<file path="src/rtl/pq_pkg.sv">
// Shared types and index helpers for the pq family of heap priority queues.
// Heap indices are 1-based: children of i are 2i and 2i+1, parent is i/2.
package pq_pkg;

    typedef enum logic [3:0] {
        IDLE,
        ENQ_WR,
        ENQ_RDP,
        ENQ_CMP,
        ENQ_SWP2,
        DEQ_RD,
        DEQ_WR,
        REPL_WR,
        HP_ST,
        HP_RDL,
        HP_RDR,
        HP_SWP,
        HP_SWP2
    } heap_st_t;

    // Wide generic index; callers size-cast the result to their own index width.
    localparam int HP_IDX_W = 32;
    typedef logic [HP_IDX_W-1:0] hp_idx_t;

    function automatic hp_idx_t hp_left(input hp_idx_t i);
        return {i[HP_IDX_W-2:0], 1'b0};
    endfunction

    function automatic hp_idx_t hp_right(input hp_idx_t i);
        return {i[HP_IDX_W-2:0], 1'b1};
    endfunction

    function automatic hp_idx_t hp_parent(input hp_idx_t i);
        return {1'b0, i[HP_IDX_W-1:1]};
    endfunction

endpackage

</file>
<file path="src/rtl/mem_swsr.sv">
// Single-port RAM with synchronous write and registered (one-cycle) read.
// Read-during-write returns the previous contents of the addressed word.
module mem_swsr #(
    parameter int W  = 8,
    parameter int D  = 16,
    parameter int AW = $clog2(D)
) (
    input  logic          clk,
    input  logic          we,
    input  logic [AW-1:0] addr,
    input  logic [W-1:0]  din,
    output logic [W-1:0]  dout
);

    logic [W-1:0] mem [D];

    // NOTE: the array has no reset so it maps onto RAM macros; callers never read unwritten words.
    always_ff @(posedge clk) begin
        if (we) mem[addr] <= din;
        dout <= mem[addr];
    end

endmodule

</file>
<file path="src/rtl/heap_pq_gen.sv">
// Binary-heap priority queue (min- or max-heap) over a single-port RAM.
// Define HEAP_PQ_GEN_ERR_EN to add a sticky err flag for dropped requests.
module heap_pq_gen
    import pq_pkg::*;
#(
    parameter int KW       = 8,
    parameter int VW       = 8,
    parameter int DEPTH    = 16,
    parameter int MAX_HEAP = 0
) (
    input  logic                       clk,
    input  logic                       rst,
    input  logic                       enq,
    input  logic                       deq,
    input  logic [KW+VW-1:0]           kvi,
    output logic [KW+VW-1:0]           kvo,
    output logic                       kvo_valid,
    output logic                       full,
    output logic                       empty,
    output logic                       busy,
    output logic [$clog2(DEPTH+1)-1:0] count
`ifdef HEAP_PQ_GEN_ERR_EN
    ,
    output logic                       err,
    input  logic                       err_clr
`endif
);

    localparam int CW = $clog2(DEPTH+1);
    localparam int IW = CW + 1;
    localparam int AW = CW;
    localparam int W  = KW + VW;
    localparam logic [CW-1:0] ONE_C = CW'(1);
    localparam logic [IW-1:0] ONE_I = IW'(1);
    localparam logic [AW-1:0] ROOT  = AW'(1);

    typedef struct packed {
        logic [KW-1:0] key;
        logic [VW-1:0] val;
    } kv_t;

    function automatic logic prio(input kv_t a, input kv_t b);
        return (MAX_HEAP != 0) ? (a.key > b.key) : (a.key < b.key);
    endfunction

    heap_st_t      state, state_nx;
    logic [CW-1:0] cnt;
    logic [IW-1:0] idx, best, cnt_x;
    logic [IW-1:0] left_i, right_i, parent_i;
    kv_t           mov, oth, kvo_q, rd;
    logic          ram_we;
    logic [AW-1:0] ram_addr;
    logic [W-1:0]  ram_din, ram_dout;
    logic          do_repl, do_enq, do_deq;

    assign cnt_x    = {1'b0, cnt};
    assign left_i   = IW'(hp_left(hp_idx_t'(idx)));
    assign right_i  = IW'(hp_right(hp_idx_t'(idx)));
    assign parent_i = IW'(hp_parent(hp_idx_t'(idx)));
    assign rd       = kv_t'(ram_dout);

    assign empty     = (cnt == '0);
    assign full      = (cnt == CW'(DEPTH));
    assign kvo_valid = !empty;
    assign busy      = (state != IDLE);
    assign count     = cnt;
    assign kvo       = kvo_q;

    assign do_repl = enq && deq && !empty;
    assign do_enq  = !do_repl && enq && !full;
    assign do_deq  = !do_repl && !do_enq && deq && !empty;

    mem_swsr #(.W(W), .D(DEPTH+1), .AW(AW)) u_mem (
        .clk  (clk),
        .we   (ram_we),
        .addr (ram_addr),
        .din  (ram_din),
        .dout (ram_dout)
    );

    // NOTE: sequential state uses <= so every register samples pre-edge values.
    always_ff @(posedge clk) begin
        if (rst) state <= IDLE;
        else     state <= state_nx;
    end

    // NOTE: every output of a combinational block gets a default first, so no latch is inferred.
    always_comb begin
        state_nx = state;
        unique case (state)
            IDLE: begin
                if (do_repl)     state_nx = REPL_WR;
                else if (do_enq) state_nx = ENQ_WR;
                else if (do_deq) state_nx = DEQ_RD;
            end
            ENQ_WR:   state_nx = (cnt == '0) ? IDLE : ENQ_RDP;
            ENQ_RDP:  state_nx = ENQ_CMP;
            ENQ_CMP:  state_nx = prio(mov, rd) ? ENQ_SWP2 : IDLE;
            ENQ_SWP2: state_nx = (parent_i == ONE_I) ? IDLE : ENQ_RDP;
            DEQ_RD:   state_nx = DEQ_WR;
            DEQ_WR:   state_nx = (cnt == '0) ? IDLE : HP_ST;
            REPL_WR:  state_nx = HP_ST;
            HP_ST:    state_nx = (left_i > cnt_x) ? IDLE : HP_RDL;
            HP_RDL:   state_nx = (right_i <= cnt_x) ? HP_RDR : HP_SWP;
            HP_RDR:   state_nx = HP_SWP;
            HP_SWP:   state_nx = (best == idx) ? IDLE : HP_SWP2;
            HP_SWP2:  state_nx = HP_ST;
            default:  state_nx = IDLE;
        endcase
    end

    // RAM port: one read or one write per cycle.
    always_comb begin
        ram_we   = 1'b0;
        ram_addr = '0;
        ram_din  = mov;
        unique case (state)
            ENQ_WR:  begin ram_we = 1'b1; ram_addr = cnt + ONE_C; end
            ENQ_RDP: ram_addr = AW'(parent_i);
            ENQ_CMP: begin
                ram_addr = AW'(parent_i);
                ram_we   = prio(mov, rd);
            end
            ENQ_SWP2: begin ram_we = 1'b1; ram_addr = AW'(idx); ram_din = oth; end
            DEQ_RD:   ram_addr = cnt;
            DEQ_WR: begin
                ram_we   = (cnt != '0);
                ram_addr = ROOT;
                ram_din  = rd;
            end
            REPL_WR: begin ram_we = 1'b1; ram_addr = ROOT; end
            HP_ST:   if (left_i <= cnt_x) ram_addr = AW'(left_i);
            HP_RDL:  if (right_i <= cnt_x) ram_addr = AW'(right_i);
            HP_SWP: begin
                ram_we   = (best != idx);
                ram_addr = AW'(idx);
                ram_din  = oth;
            end
            HP_SWP2: begin ram_we = 1'b1; ram_addr = AW'(best); end
            default: ;
        endcase
    end

    // kvo mirrors every write to the root so it never needs a RAM read.
    always_ff @(posedge clk) begin
        if (rst) begin
            cnt   <= '0;
            kvo_q <= '0;
        end else begin
            if (state == ENQ_WR) cnt <= cnt + ONE_C;
            if (state == DEQ_RD) cnt <= cnt - ONE_C;
            if (ram_we && ram_addr == ROOT) kvo_q <= kv_t'(ram_din);
        end
    end

    // mov is the entry being sifted; oth holds the parent (sift-up) or best child (heapify).
    always_ff @(posedge clk) begin
        unique case (state)
            IDLE:     mov <= kv_t'(kvi);
            ENQ_WR:   idx <= IW'(cnt) + ONE_I;
            ENQ_CMP:  oth <= rd;
            ENQ_SWP2: idx <= parent_i;
            DEQ_WR: begin
                mov <= rd;
                idx <= ONE_I;
            end
            REPL_WR:  idx <= ONE_I;
            HP_ST: begin
                best <= idx;
                oth  <= mov;
            end
            HP_RDL: if (prio(rd, oth)) begin
                best <= left_i;
                oth  <= rd;
            end
            HP_RDR: if (prio(rd, oth)) begin
                best <= right_i;
                oth  <= rd;
            end
            HP_SWP2:  idx <= best;
            default: ;
        endcase
    end

`ifdef HEAP_PQ_GEN_ERR_EN
    logic drop;
    assign drop = (state == IDLE) &&
                  ((enq && !deq && full) || (deq && !enq && empty));

    always_ff @(posedge clk) begin
        if (rst)          err <= 1'b0;
        else if (drop)    err <= 1'b1;
        else if (err_clr) err <= 1'b0;
    end
`endif

endmodule

</file>
<file path="config.mk">
export PLATFORM = asap7
export DESIGN_NAME = heap_pq_gen
export DESIGN_NICKNAME = d
export VERILOG_FILES = /design/src/rtl/pq_pkg.sv /design/src/rtl/mem_swsr.sv /design/src/rtl/heap_pq_gen.sv
export SDC_FILE = /design/constraint.sdc
export NUM_CORES = 1
export LEC_CHECK = 0
export ABC_AREA = 0
export BUFFER_PORTS_ARGS = -buffer_cell BUFx2_ASAP7_75t_R
export CORE_AREA = 1 1 22.9 23.1
export CORNER = TC
export DETAILED_ROUTE_END_ITERATION = 12
export DIE_AREA = 0 0 23.9 24.1
export PLACE_DENSITY = 0.76
export SLEW_MARGIN = 20
export SYNTH_ARGS = -nofsm -noshare
export SYNTH_HDL_FRONTEND = slang
export SYNTH_HIERARCHICAL = 1
export SYNTH_MINIMUM_KEEP_SIZE = 0
export SYNTH_SLANG_ARGS = --single-unit
</file>
<file path="constraint.sdc">
# times in ps, capacitances in fF
create_clock -name clk -period 1008 [get_ports clk]
set_input_delay 201.6 -clock clk [delete_from_list [all_inputs] [get_ports clk]]
set_output_delay 201.6 -clock clk [all_outputs]
set_load 1 [all_outputs]
</file>
==> reports/metrics.cfg, run 1 <==
[power_and_ir_drop]
pwr-share-comb_pct=46.9
p_int_mw=1.325
power.total_mw=2.126
powerDensity_nw_per_um2=8047
p_seq_share_pct=38.6
ir_drop_v=0.004362
switching_power_mw=0.8010
swShare_pct=37.67
clockPowerShare_pct=14.5
p_leak_nw=235.7

[clock_network]
clk_latency_ps=97
cts_tree=done
cts.clk_slew.worst_paths_ps=17
numCtsBuffers=20
cts_resized=0
clk_path_buf_depth=3
cts_max_level=1
clock-root-buffer=BUFx8
cts-hold-fix-buffers=0
cts.sinks=357
cts_setup_buffers=0

[final_layout]
diodes=0
fin_nets=1957
drive_gt1_share_pct=27.93
syn_to_final_growth_pct=1.603
layout_common_cells=DFFHQNx1 (357), NAND2x1 (256), INVx1 (201)
final_common_cell=DFFHQNx1

[global_routing]
grt-ovfl-total=0
first_global_vias=15130
grt_max_degree=102
grtUsageTotal_pct=10.43
grt_first_pass_wirelength_mm=7.966

[status]
outcome=finished, final reports clean

[route]
m3_length_mm=2.433
routedWlPerCell_um=2.410
dr_wl_m4_um=486
vias=16770
via_per_inst=7.938
wl_m2_mm=2.114
first_iter_violations=484
wl_mm=5.093
drtPass1Iterations=5
ant_nets=0
drc_errors=0

[sta]
finClkSkew_ps=11.59
fin_crit_sh_pct=68.88
fmax_mhz=1440
slew_headroom_pct=38.71
worstMarginPinSlew_ps=196.1
fin_setup_tns_ps=0
maxSlewViolCount=0
rsz0062_at_grt=false
setup_viol=0
hold_viol_final=0
period_needed_ps=694.3

[synthesis]
synth.yosys.seq_area_share_pct=40.03
synth_area_per_cell_um2=0.1291
synth_cells=2015
netlist_top_cells_area=DFFHQNx1 (40%), NAND2x1 (8.6%), OA21x2 (6.7%)
synth_largest_area_cell=DFFHQNx1
ys_seq_elements=357
syn-num-nets=2035
synth_ff_type=DFFHQNx1
syn_area_um2=260.1
synth_top_area_share_pct=40.03
async_flop_share_pct=0
synth_cell_types=53
synth-warning-count=33

[hold_path]
worst_hold_path_type=flip-flop to flip-flop

[die]
io_pins=45
die-area_um2=576.0
die_h_um=24.10
start_util_pct=54.37
core_area_um2=478.3
core.rowCount=81
die_w_um=23.90

[placed_design]
gp_congestion=0.5998
dp_hpwl_mm=3.322
port_buffers=44

[setup_path]
crit_type=flip-flop to flip-flop
cp-end-kind=flip-flop
start_kind=flip-flop
arrival_ps=777
crit_required_ps=1090
critPathMaxFanout=32

[flow_run]
drv_cap=0

-- power by group through the flow --
stage	sequential [mW]	clock [mW]	combinational, mW
finish	0.821	0.307	0.998
CTS	0.822	0.310	0.993
global route	0.829	0.321	1.04
global placement	0.835	0	0.982
detailed placement	0.836	0	0.988
floorplan	0.809	0	0.921
-- cell type report --
| cell class | count | area [um^2] |
|---|---|---|
| tap | 162 | 4.724 |
| inverter | 210 | 9.404 |
| sequential | 357 | 104.1 |
| clock buffer | 30 | 7.421 |
| fill | 2348 | 214.1 |
| timing repair buffer | 64 | 5.016 |
| clock inverter | 6 | 1.108 |
| multi-input combinational | 1284 | 132.5 |
-- cell usage after synthesis (3+ instances only) --
library cell  count
OA211x2         101
OR3x1            17
AND4x1           21
OAI22x1           4
OAI21x1          52
OR5x1             4
AO21x1          184
MAJx2             3
OR4x1            22
BUFx6f           18
INVx2             5
AOI21x1           9
AO21x2           10
OA222x2           3
AOI211x1         11
INVx1           201
BUFx2           107
NAND2x1         256
XNOR2x2          13
BUFx4f            3
AND4x2            5
OA21x2          170
NOR2x1          180
OA22x2            3
AO222x2          16
XOR2x2            3
AO221x1          21
DFFHQNx1        357
AO32x1            4
AO211x2           4
BUFx3            35
AND2x2           39
AOI221x1         32
AND3x1           18
OR2x2            53
AO22x1            6
-- final timing paths --
| kind | from | endpoint | slack [ps] | cells after the start |
|---|---|---|---|---|
| setup / recovery | state[2] | u_mem/mem[15][5] | 314 | 10 |
| hold / removal | kvo[14] | kvo[14] | 62 | 1 |
| setup reg to reg | state[2] | u_mem/mem[15][5] | 314 | 10 |
| hold reg to reg | kvo[14] | kvo[14] | 62 | 1 |
-- logic make-up (layout without fill, tap and decap cells) --
family / after synthesis / in the layout / synth area share, %
compound gates: 633 / 633 / 27.66
xor+xnor: 19 / 19 / 1.189
fa+ha+maj: 3 / 3 / 0.1514
buf+inv: 374 / 310 / 9.037
flops: 357 / 357 / 40.03
simple gates: 629 / 629 / 21.93
-- per-layer routing --
metal	GRT usage, %	share of wire [%]	vias to the layer above
M1	-	-	6620
M2	26.74	42	9215
M3	20.86	48	886
M4	1.988	9.5	51
M5	1.258	1.2	0
M6	0	0	0
M7	0	0	-
-- sequential cells by signal (all words and copies together) (netlist names) --
name,cells
u_mem/mem,272
state,4
u_mem/dout,16
oth,16
kvo,16
best,6
idx,6
count,5
mov,16
-- stage by stage --
step | instance area, um^2 | instances | utilization, % | setup WS [ps] | hold slack, ps
6_report | 264.2 | 2113 | 55.24 | 313.7 | 62.36
5_1_grt | 264.2 | 2113 | 55.24 | 302.0 | 64.33
4_1_cts | 264.2 | 2113 | 55.24 | 330.9 | 62.40
3_5_place_dp | 255.7 | 2077 | 53.46 | 331.9 | 62.45
3_3_place_gp | 255.7 | 2077 | 53.46 | 342.7 | 61.67
2_1_floorplan | 260.1 | 2015 | - | 492.0 | 58.77
-- critical path, cell delays in order (launching register included) --
cell and delay [ps]:
DFFHQNx1 119, AND2x2 49, AND3x1 79, OAI21x1 50
AO21x1 34, OA21x2 45, INVx3 36, AND3x1 81
AND4x2 106, NOR2x1 27, AO21x2 30
No activity file was read; power rests on OpenSTA's default activity.
==> run 2: changes to the inputs <==
PLACE_DENSITY = 0.79   (was 0.76)
clock period = 590 ps   (was 1008 ps; I/O delays follow)
==> run 2 against run 1 <==
Compared with the run above: wire length increased by 1.0%; cell count increased by 1.3%; die area unchanged; sequential share of layout area decreased by 0.45 points; fmax increased by 21%; total power increased by 72%; clock power increased by 72%; non-clock buffer count increased by 29; first-iteration DRC count decreased by 11%; critical path depth unchanged; via count increased by 2.3%; critical path type unchanged; largest cell class unchanged; highest routed layer unchanged.
==> reports/metrics.cfg, run 2 (synthesis gave the netlist of run 1 again) <==
[status]
outcome=finished, final reports clean

[flow_run]
drv_cap=0  ; unchanged

[placed_design]
gp_congestion=0.5955  ; -0.72%
port_buffers=44  ; unchanged
dp_hpwl_mm=3.371  ; +1.5%

[hold_path]
worst_hold_path_type=flip-flop to flip-flop
min_from=kvo[6]

[clock_network]
numCtsBuffers=20  ; unchanged
cts_max_level=1  ; unchanged
cts.clk_slew.worst_paths_ps=18  ; about the same
clock-root-buffer=BUFx8
cts-hold-fix-buffers=0  ; unchanged
cts.sinks=357  ; unchanged
clk_latency_ps=95  ; -2 ps
cts_setup_buffers=0  ; unchanged
clk_path_buf_depth=3  ; unchanged
cts_tree=done
cts_resized=1  ; +1

[setup_path]
cp-end-kind=flip-flop
crit-reg2reg-launch=state[3]
crit_type=flip-flop to flip-flop
critPathMaxFanout=20  ; -38%
crit_start=state[3]
arrival_ps=656  ; -120 ps
start_kind=flip-flop
crit_required_ps=671  ; -419 ps

[die]
start_util_pct=54.37  ; unchanged
core.rowCount=81  ; unchanged
die-area_um2=576.0  ; unchanged
core_area_um2=478.3  ; unchanged
io_pins=45  ; unchanged
die_h_um=24.10  ; unchanged
die_w_um=23.90  ; unchanged

[route]
routedWlPerCell_um=2.405  ; -0.23%
wl_mm=5.146  ; +1.0%
ant_nets=0  ; unchanged
via_per_inst=8.015  ; +0.98%
drtPass1Iterations=6  ; +1
first_iter_violations=431  ; -11%
vias=17150  ; +2.3%
drc_errors=0  ; unchanged

[power_and_ir_drop]
power.total_mw=3.646  ; +72%
clockPowerShare_pct=14.4  ; about the same
p_leak_nw=243.6  ; +3.3%
switching_power_mw=1.358  ; +70%
pwr-share-comb_pct=47.4  ; +0.5 points
ir_drop_v=0.009590  ; +120%
powerDensity_nw_per_um2=13640  ; +70%
p_int_mw=2.289  ; +73%
p_seq_share_pct=38.1  ; -0.5 points
swShare_pct=37.23  ; -0.44 points

[global_routing]
grt_first_pass_wirelength_mm=7.967  ; about the same
first_global_vias=15320  ; +1.3%
grt_max_degree=68  ; -33%
grtUsageTotal_pct=10.48  ; +0.049 points
grt-ovfl-total=0  ; unchanged

[sta]
fin_crit_sh_pct=97.44  ; +29 points
fmax_mhz=1739  ; +21%
setup_viol=0  ; unchanged
maxSlewViolCount=0  ; unchanged
hold_viol_final=0  ; unchanged
worstMarginPinSlew_ps=180.5  ; -15.63 ps
period_needed_ps=574.9  ; -119.4 ps
rsz0062_at_grt=false
slew_headroom_pct=43.60  ; +4.9 points
fin_setup_tns_ps=0  ; unchanged
finClkSkew_ps=10.74  ; -0.8516 ps

[final_layout]
final_util_pct=55.89  ; +0.64 points
diodes=0  ; unchanged
syn_to_final_growth_pct=2.787
regMostFlops=u_mem/mem
final_common_cell=DFFHQNx1
layout_common_cells=DFFHQNx1 (357), NAND2x1 (256), INVx1 (201)
fillers=2264  ; -3.6%
drive_gt1_share_pct=28.97  ; +1.0 points
largest_reg_flops=272  ; unchanged
fin_nets=1986  ; +1.5%

## run 2: cell count changes in the layout (fill, tap and decap cells not counted), moves of 2 or more
| cell | change |
|---|---|
| BUFx10 | +3 |
| BUFx3 | +18 |
| BUFx6f | +10 |
| INVx3 | -2 |
## run 2: metal layers
layer	wire length, um	up-vias	track usage (%)
M1	-	6674	-
M2	2026	9433	26.36
M3	2482	988	21.25
M4	589	57	2.300
M5	48	0	1.113
M6	0	0	0
M7	0	-	0
## run 2: worst paths after layout
| check | depth (start not counted) | slack (ps) | to |
|---|---|---|---|
| max | 10 | 15 | u_mem/dout[6] |
| min | 1 | 61 | kvo[6] |
| max reg2reg | 10 | 15 | u_mem/dout[6] |
| min reg2reg | 1 | 61 | kvo[6] |
## run 2: critical path, stage by stage (launching register included)
cell,delay (ps)
DFFHQNx1,89
INVx2,39
OR4x1,69
OAI22x1,25
AOI211x1,28
NAND2x1,55
BUFx3,54
NOR2x2,50
AND3x2,59
AO222x2,54
AO221x1,31
## run 2: cell type report
cell class                      count  area (um^2)  area share [%]
Clock inverter                      3       0.5978          0.2236
Tap cell                          162        4.724           1.767
Inverter                          210        9.404           3.518
Sequential cell                   357        104.1           38.94
Multi-Input combinational cell   1284        132.5           49.56
Clock buffer                       31        7.757           2.902
Timing Repair Buffer               93        8.252           3.087
## run 2: metrics by stage
step	cells	setup WS (ps)	instance area [um^2]	hold WS, ps
floorplan	2015	73.97	260.1	58.77
global placement	2106	20.65	258.9	61.39
detailed placement	2106	6.741	258.9	60.88
CTS	2140	29.01	267.3	61.94
global route	2140	3.892	267.3	62.62
finish	2140	15.09	267.3	61.12
## run 2: power groups by stage
stage | registers, mW | clock network [mW] | logic (mW)
after floorplan | 1.38 | 0 | 1.57
after detailed placement | 1.42 | 0 | 1.71
after global placement | 1.41 | 0 | 1.70
after global routing | 1.40 | 0.549 | 1.80
final | 1.39 | 0.527 | 1.73
after CTS | 1.39 | 0.529 | 1.72
==> run 3: changes to the inputs <==
ABC_AREA = 1   (was 0)
CORE_AREA = 1 1 23.3 23.5   (was 1 1 22.9 23.1)
DIE_AREA = 0 0 24.3 24.5   (was 0 0 23.9 24.1)
==> run 3 against run 2 <==
Compared with the run above: total power rose by 19%; clock skew rose by 1.8 ps; critical path depth rose by 4; core utilization fell by 0.13 points; largest power group unchanged; setup slack improved by 9.0 ps; critical endpoint is now u_mem/mem[6][10].
==> reports/metrics.cfg, run 3 <==
[die]
die-area_um2=595.4  ; +3.4%
die_w_um=24.30  ; +1.7%
core.rowCount=83  ; +2.5%
start_util_pct=54.22  ; -0.15 points
io_pins=45  ; unchanged
core_area_um2=498.6  ; +4.2%
die_h_um=24.50  ; +1.7%

[hold_path]
min_from=kvi[9]
worst_hold_path_type=primary input to flip-flop
whs_path_depth=2  ; +1

[sta]
period_needed_ps=565.9  ; -8.975 ps
worstMarginPinSlew_ps=214.7  ; +34.23 ps
fmax_mhz=1767  ; +1.6%
slew_headroom_pct=32.90  ; -11 points
fin_setup_tns_ps=0  ; unchanged
finClkSkew_ps=12.56  ; +1.824 ps
rsz0062_at_grt=false
setup_viol=0  ; unchanged
hold_viol_final=0  ; unchanged
fin_crit_sh_pct=95.92  ; -1.5 points
maxSlewViolCount=0  ; unchanged

[setup_path]
start_kind=flip-flop
crit_family=simple AND/OR/NAND/NOR gates
crit_required_ps=672  ; about the same
critPathMaxFanout=32  ; +60%
regToRegSetupSlack_ps=24  ; +9 ps
slowest_delay_ps=90  ; about the same
crit_start=state[2]
crit-reg2reg-launch=state[2]
crit_buf_inv=4  ; +2
cp.depth=14  ; +4
r2r-end=u_mem/mem[6][10]
cp-end-kind=flip-flop
cp_slowest_cell=DFFHQNx1
endpoint=u_mem/mem[6][10]
ff2ff_path_depth=14  ; +4
arrival_ps=648  ; -8 ps
crit_path_cell_trace=INVx3 > NOR2x2 > NAND2x1 > AND2x4 > INVx3 > AOI21x1 > NAND2x1 > AOI21x1 > INVx1 > INVx1 > OR3x1 > NOR2x2 > NOR2x1 > AO21x2
crit_type=flip-flop to flip-flop

[synthesis]
synth_cell_types=41  ; -23%
async_flop_share_pct=0  ; unchanged
synth_commonest_cells=NOR2x1 (480), DFFHQNx1 (357), AO21x1 (172)
synth-warning-count=33  ; unchanged
syn-num-nets=2111  ; +3.7%
synth.yosys.seq_area_share_pct=38.51  ; -1.5 points
syn_area_um2=270.3  ; +4.0%
netlist_top_cells_area=DFFHQNx1 (39%), NOR2x1 (16%), OAI21x1 (7.1%)
synth_ff_type=DFFHQNx1
synth_top_area_share_pct=38.51  ; -1.5 points
synth_largest_area_cell=DFFHQNx1
synth_cells=2091  ; +3.8%
synth_area_per_cell_um2=0.1293  ; +0.17%
ys_seq_elements=357  ; unchanged
synth_most_common_cell=NOR2x1

[route]
wl_mm=5.475  ; +6.4%
ant_nets=0  ; unchanged
routedWlPerCell_um=2.476  ; +3.0%
vias=17250  ; +0.57%
drc_errors=0  ; unchanged
via_per_inst=7.801  ; -2.7%
first_iter_violations=348  ; -19%
drtPass1Iterations=6  ; unchanged

[final_layout]
fillers=2405  ; +6.2%
diodes=0  ; unchanged
layout_common_cells=NOR2x1 (481), DFFHQNx1 (357), AO21x1 (172)
regMostFlops=u_mem/mem
syn_to_final_growth_pct=2.832  ; about the same
final_common_cell=NOR2x1
fin_nets=2052  ; +3.3%
largest_reg_flops=272  ; unchanged
drive_gt1_share_pct=17.11  ; -12 points

[global_routing]
grt_first_pass_wirelength_mm=8.386  ; +5.3%
m4_usage_pct=1.542  ; -0.76 points
first_global_vias=15640  ; +2.1%
grtUsagem3_pct=23.70  ; +2.5 points
gr-max-usage-layer=M2
grt_max_degree=71  ; +4.4%
grtUsageTotal_pct=10.96  ; +0.48 points
grt_use_m2_pct=25.43  ; -0.93 points
grt-ovfl-total=0  ; unchanged

[placed_design]
dp_hpwl_mm=3.610  ; +7.1%
gp_congestion=0.5772  ; -3.1%
port_buffers=44  ; unchanged

[power_and_ir_drop]
p_leak_nw=242.0  ; -0.68%
power.total_mw=4.354  ; +19%
ir_drop_v=0.007793  ; -19%
powerDensity_nw_per_um2=15660  ; +15%

[status]
outcome=finished, final reports clean

[clock_network]
numCtsBuffers=20  ; unchanged
clk_path_buf_depth=3  ; unchanged
cts.sinks=357  ; unchanged
clock-root-buffer=BUFx8
cts_setup_buffers=0  ; unchanged
clk_latency_ps=95  ; about the same
cts_resized=0  ; -1
cts.clk_slew.worst_paths_ps=18  ; about the same
cts_max_level=1  ; unchanged
cts_tree=done
cts-hold-fix-buffers=0  ; unchanged

[flow_run]
drv_cap=0  ; unchanged

==> run 3: cell count changes in the layout (fill, tap and decap cells not counted), moves of 36 or more <==
cell,change
OAI21x1,+112
OR2x2,-53
INVx1,-83
OA211x2,-98
NAND3x1,+36
OA21x2,-75
NOR2x1,+301
NAND2x1,-106
AOI21x1,+86
==> run 3: worst min path at each step <==
stage                     slack (ps)  endpoint
after floorplan                   51    oth[0]
after global placement            52    oth[4]
after detailed placement          53    oth[0]
after CTS                         46    mov[9]
after global routing              45    mov[9]
final                             49    mov[9]
==> run 3: final cells by class <==
cell class                 instances  area [um^2]  area share (%)
sequential                       357        104.1           37.45
multi-input combinational       1420        144.9           52.13
clock buffer                      30        8.092           2.911
clock inverter                     5        1.254          0.4510
tap                              166        4.841           1.741
inverter                         141        6.751           2.428
timing repair buffer              92        8.048           2.895
==> run 3: worst register-to-register path: stages, from the launching register on <==
cell and delay [ps]:
DFFHQNx1 90, INVx3 26, NOR2x2 25, NAND2x1 24, AND2x4 30, INVx3 23
AOI21x1 16, NAND2x1 18, AOI21x1 23, INVx1 31, INVx1 19, OR3x1 67
NOR2x2 87, NOR2x1 45, AO21x2 30
==> run 3: cells by family after synthesis <==
logic type / after synthesis / synth area share, %
and+or+nand+nor: 752 / 26.33
xor gates and xnor gates: 11 / 0.6526
AOI/OAI and AO/OA: 655 / 26.54
adders and majority gates: 1 / 0.04854
DFF: 357 / 38.51
buffers and inverters: 315 / 7.923
==> run 3: routing by layer <==
metal,part of all wire (%),up-vias,wire (um)
M6,0,0,0
M1,-,6716,-
M2,38,9462,2056
M4,9.1,103,500
M3,50,968,2761
M5,2.9,0,158
M7,0,-,0
==> run 3: power by group <==
| part | internal (mW) | switching (mW) |
|---|---|---|
| Sequential | 1.24 | 0.244 |
| Clock | 0.295 | 0.264 |
| Combinational | 0.886 | 1.43 |
==> run 3: stage by stage <==
| step | hold slack [ps] | cells | utilization, % | area, um^2 | setup slack (ps) |
|---|---|---|---|---|---|
| 5_1_grt | 45.05 | 2211 | 55.76 | 278.0 | 6.309 |
| 2_1_floorplan | 51.43 | 2091 | - | 270.3 | 125.6 |
| 6_report | 49.32 | 2211 | 55.76 | 278.0 | 24.07 |
| 3_5_place_dp | 52.92 | 2171 | 53.76 | 268.0 | 19.61 |
| 4_1_cts | 46.08 | 2206 | 55.64 | 277.4 | 10.62 |
| 3_3_place_gp | 52.41 | 2171 | 53.76 | 268.0 | 26.89 |
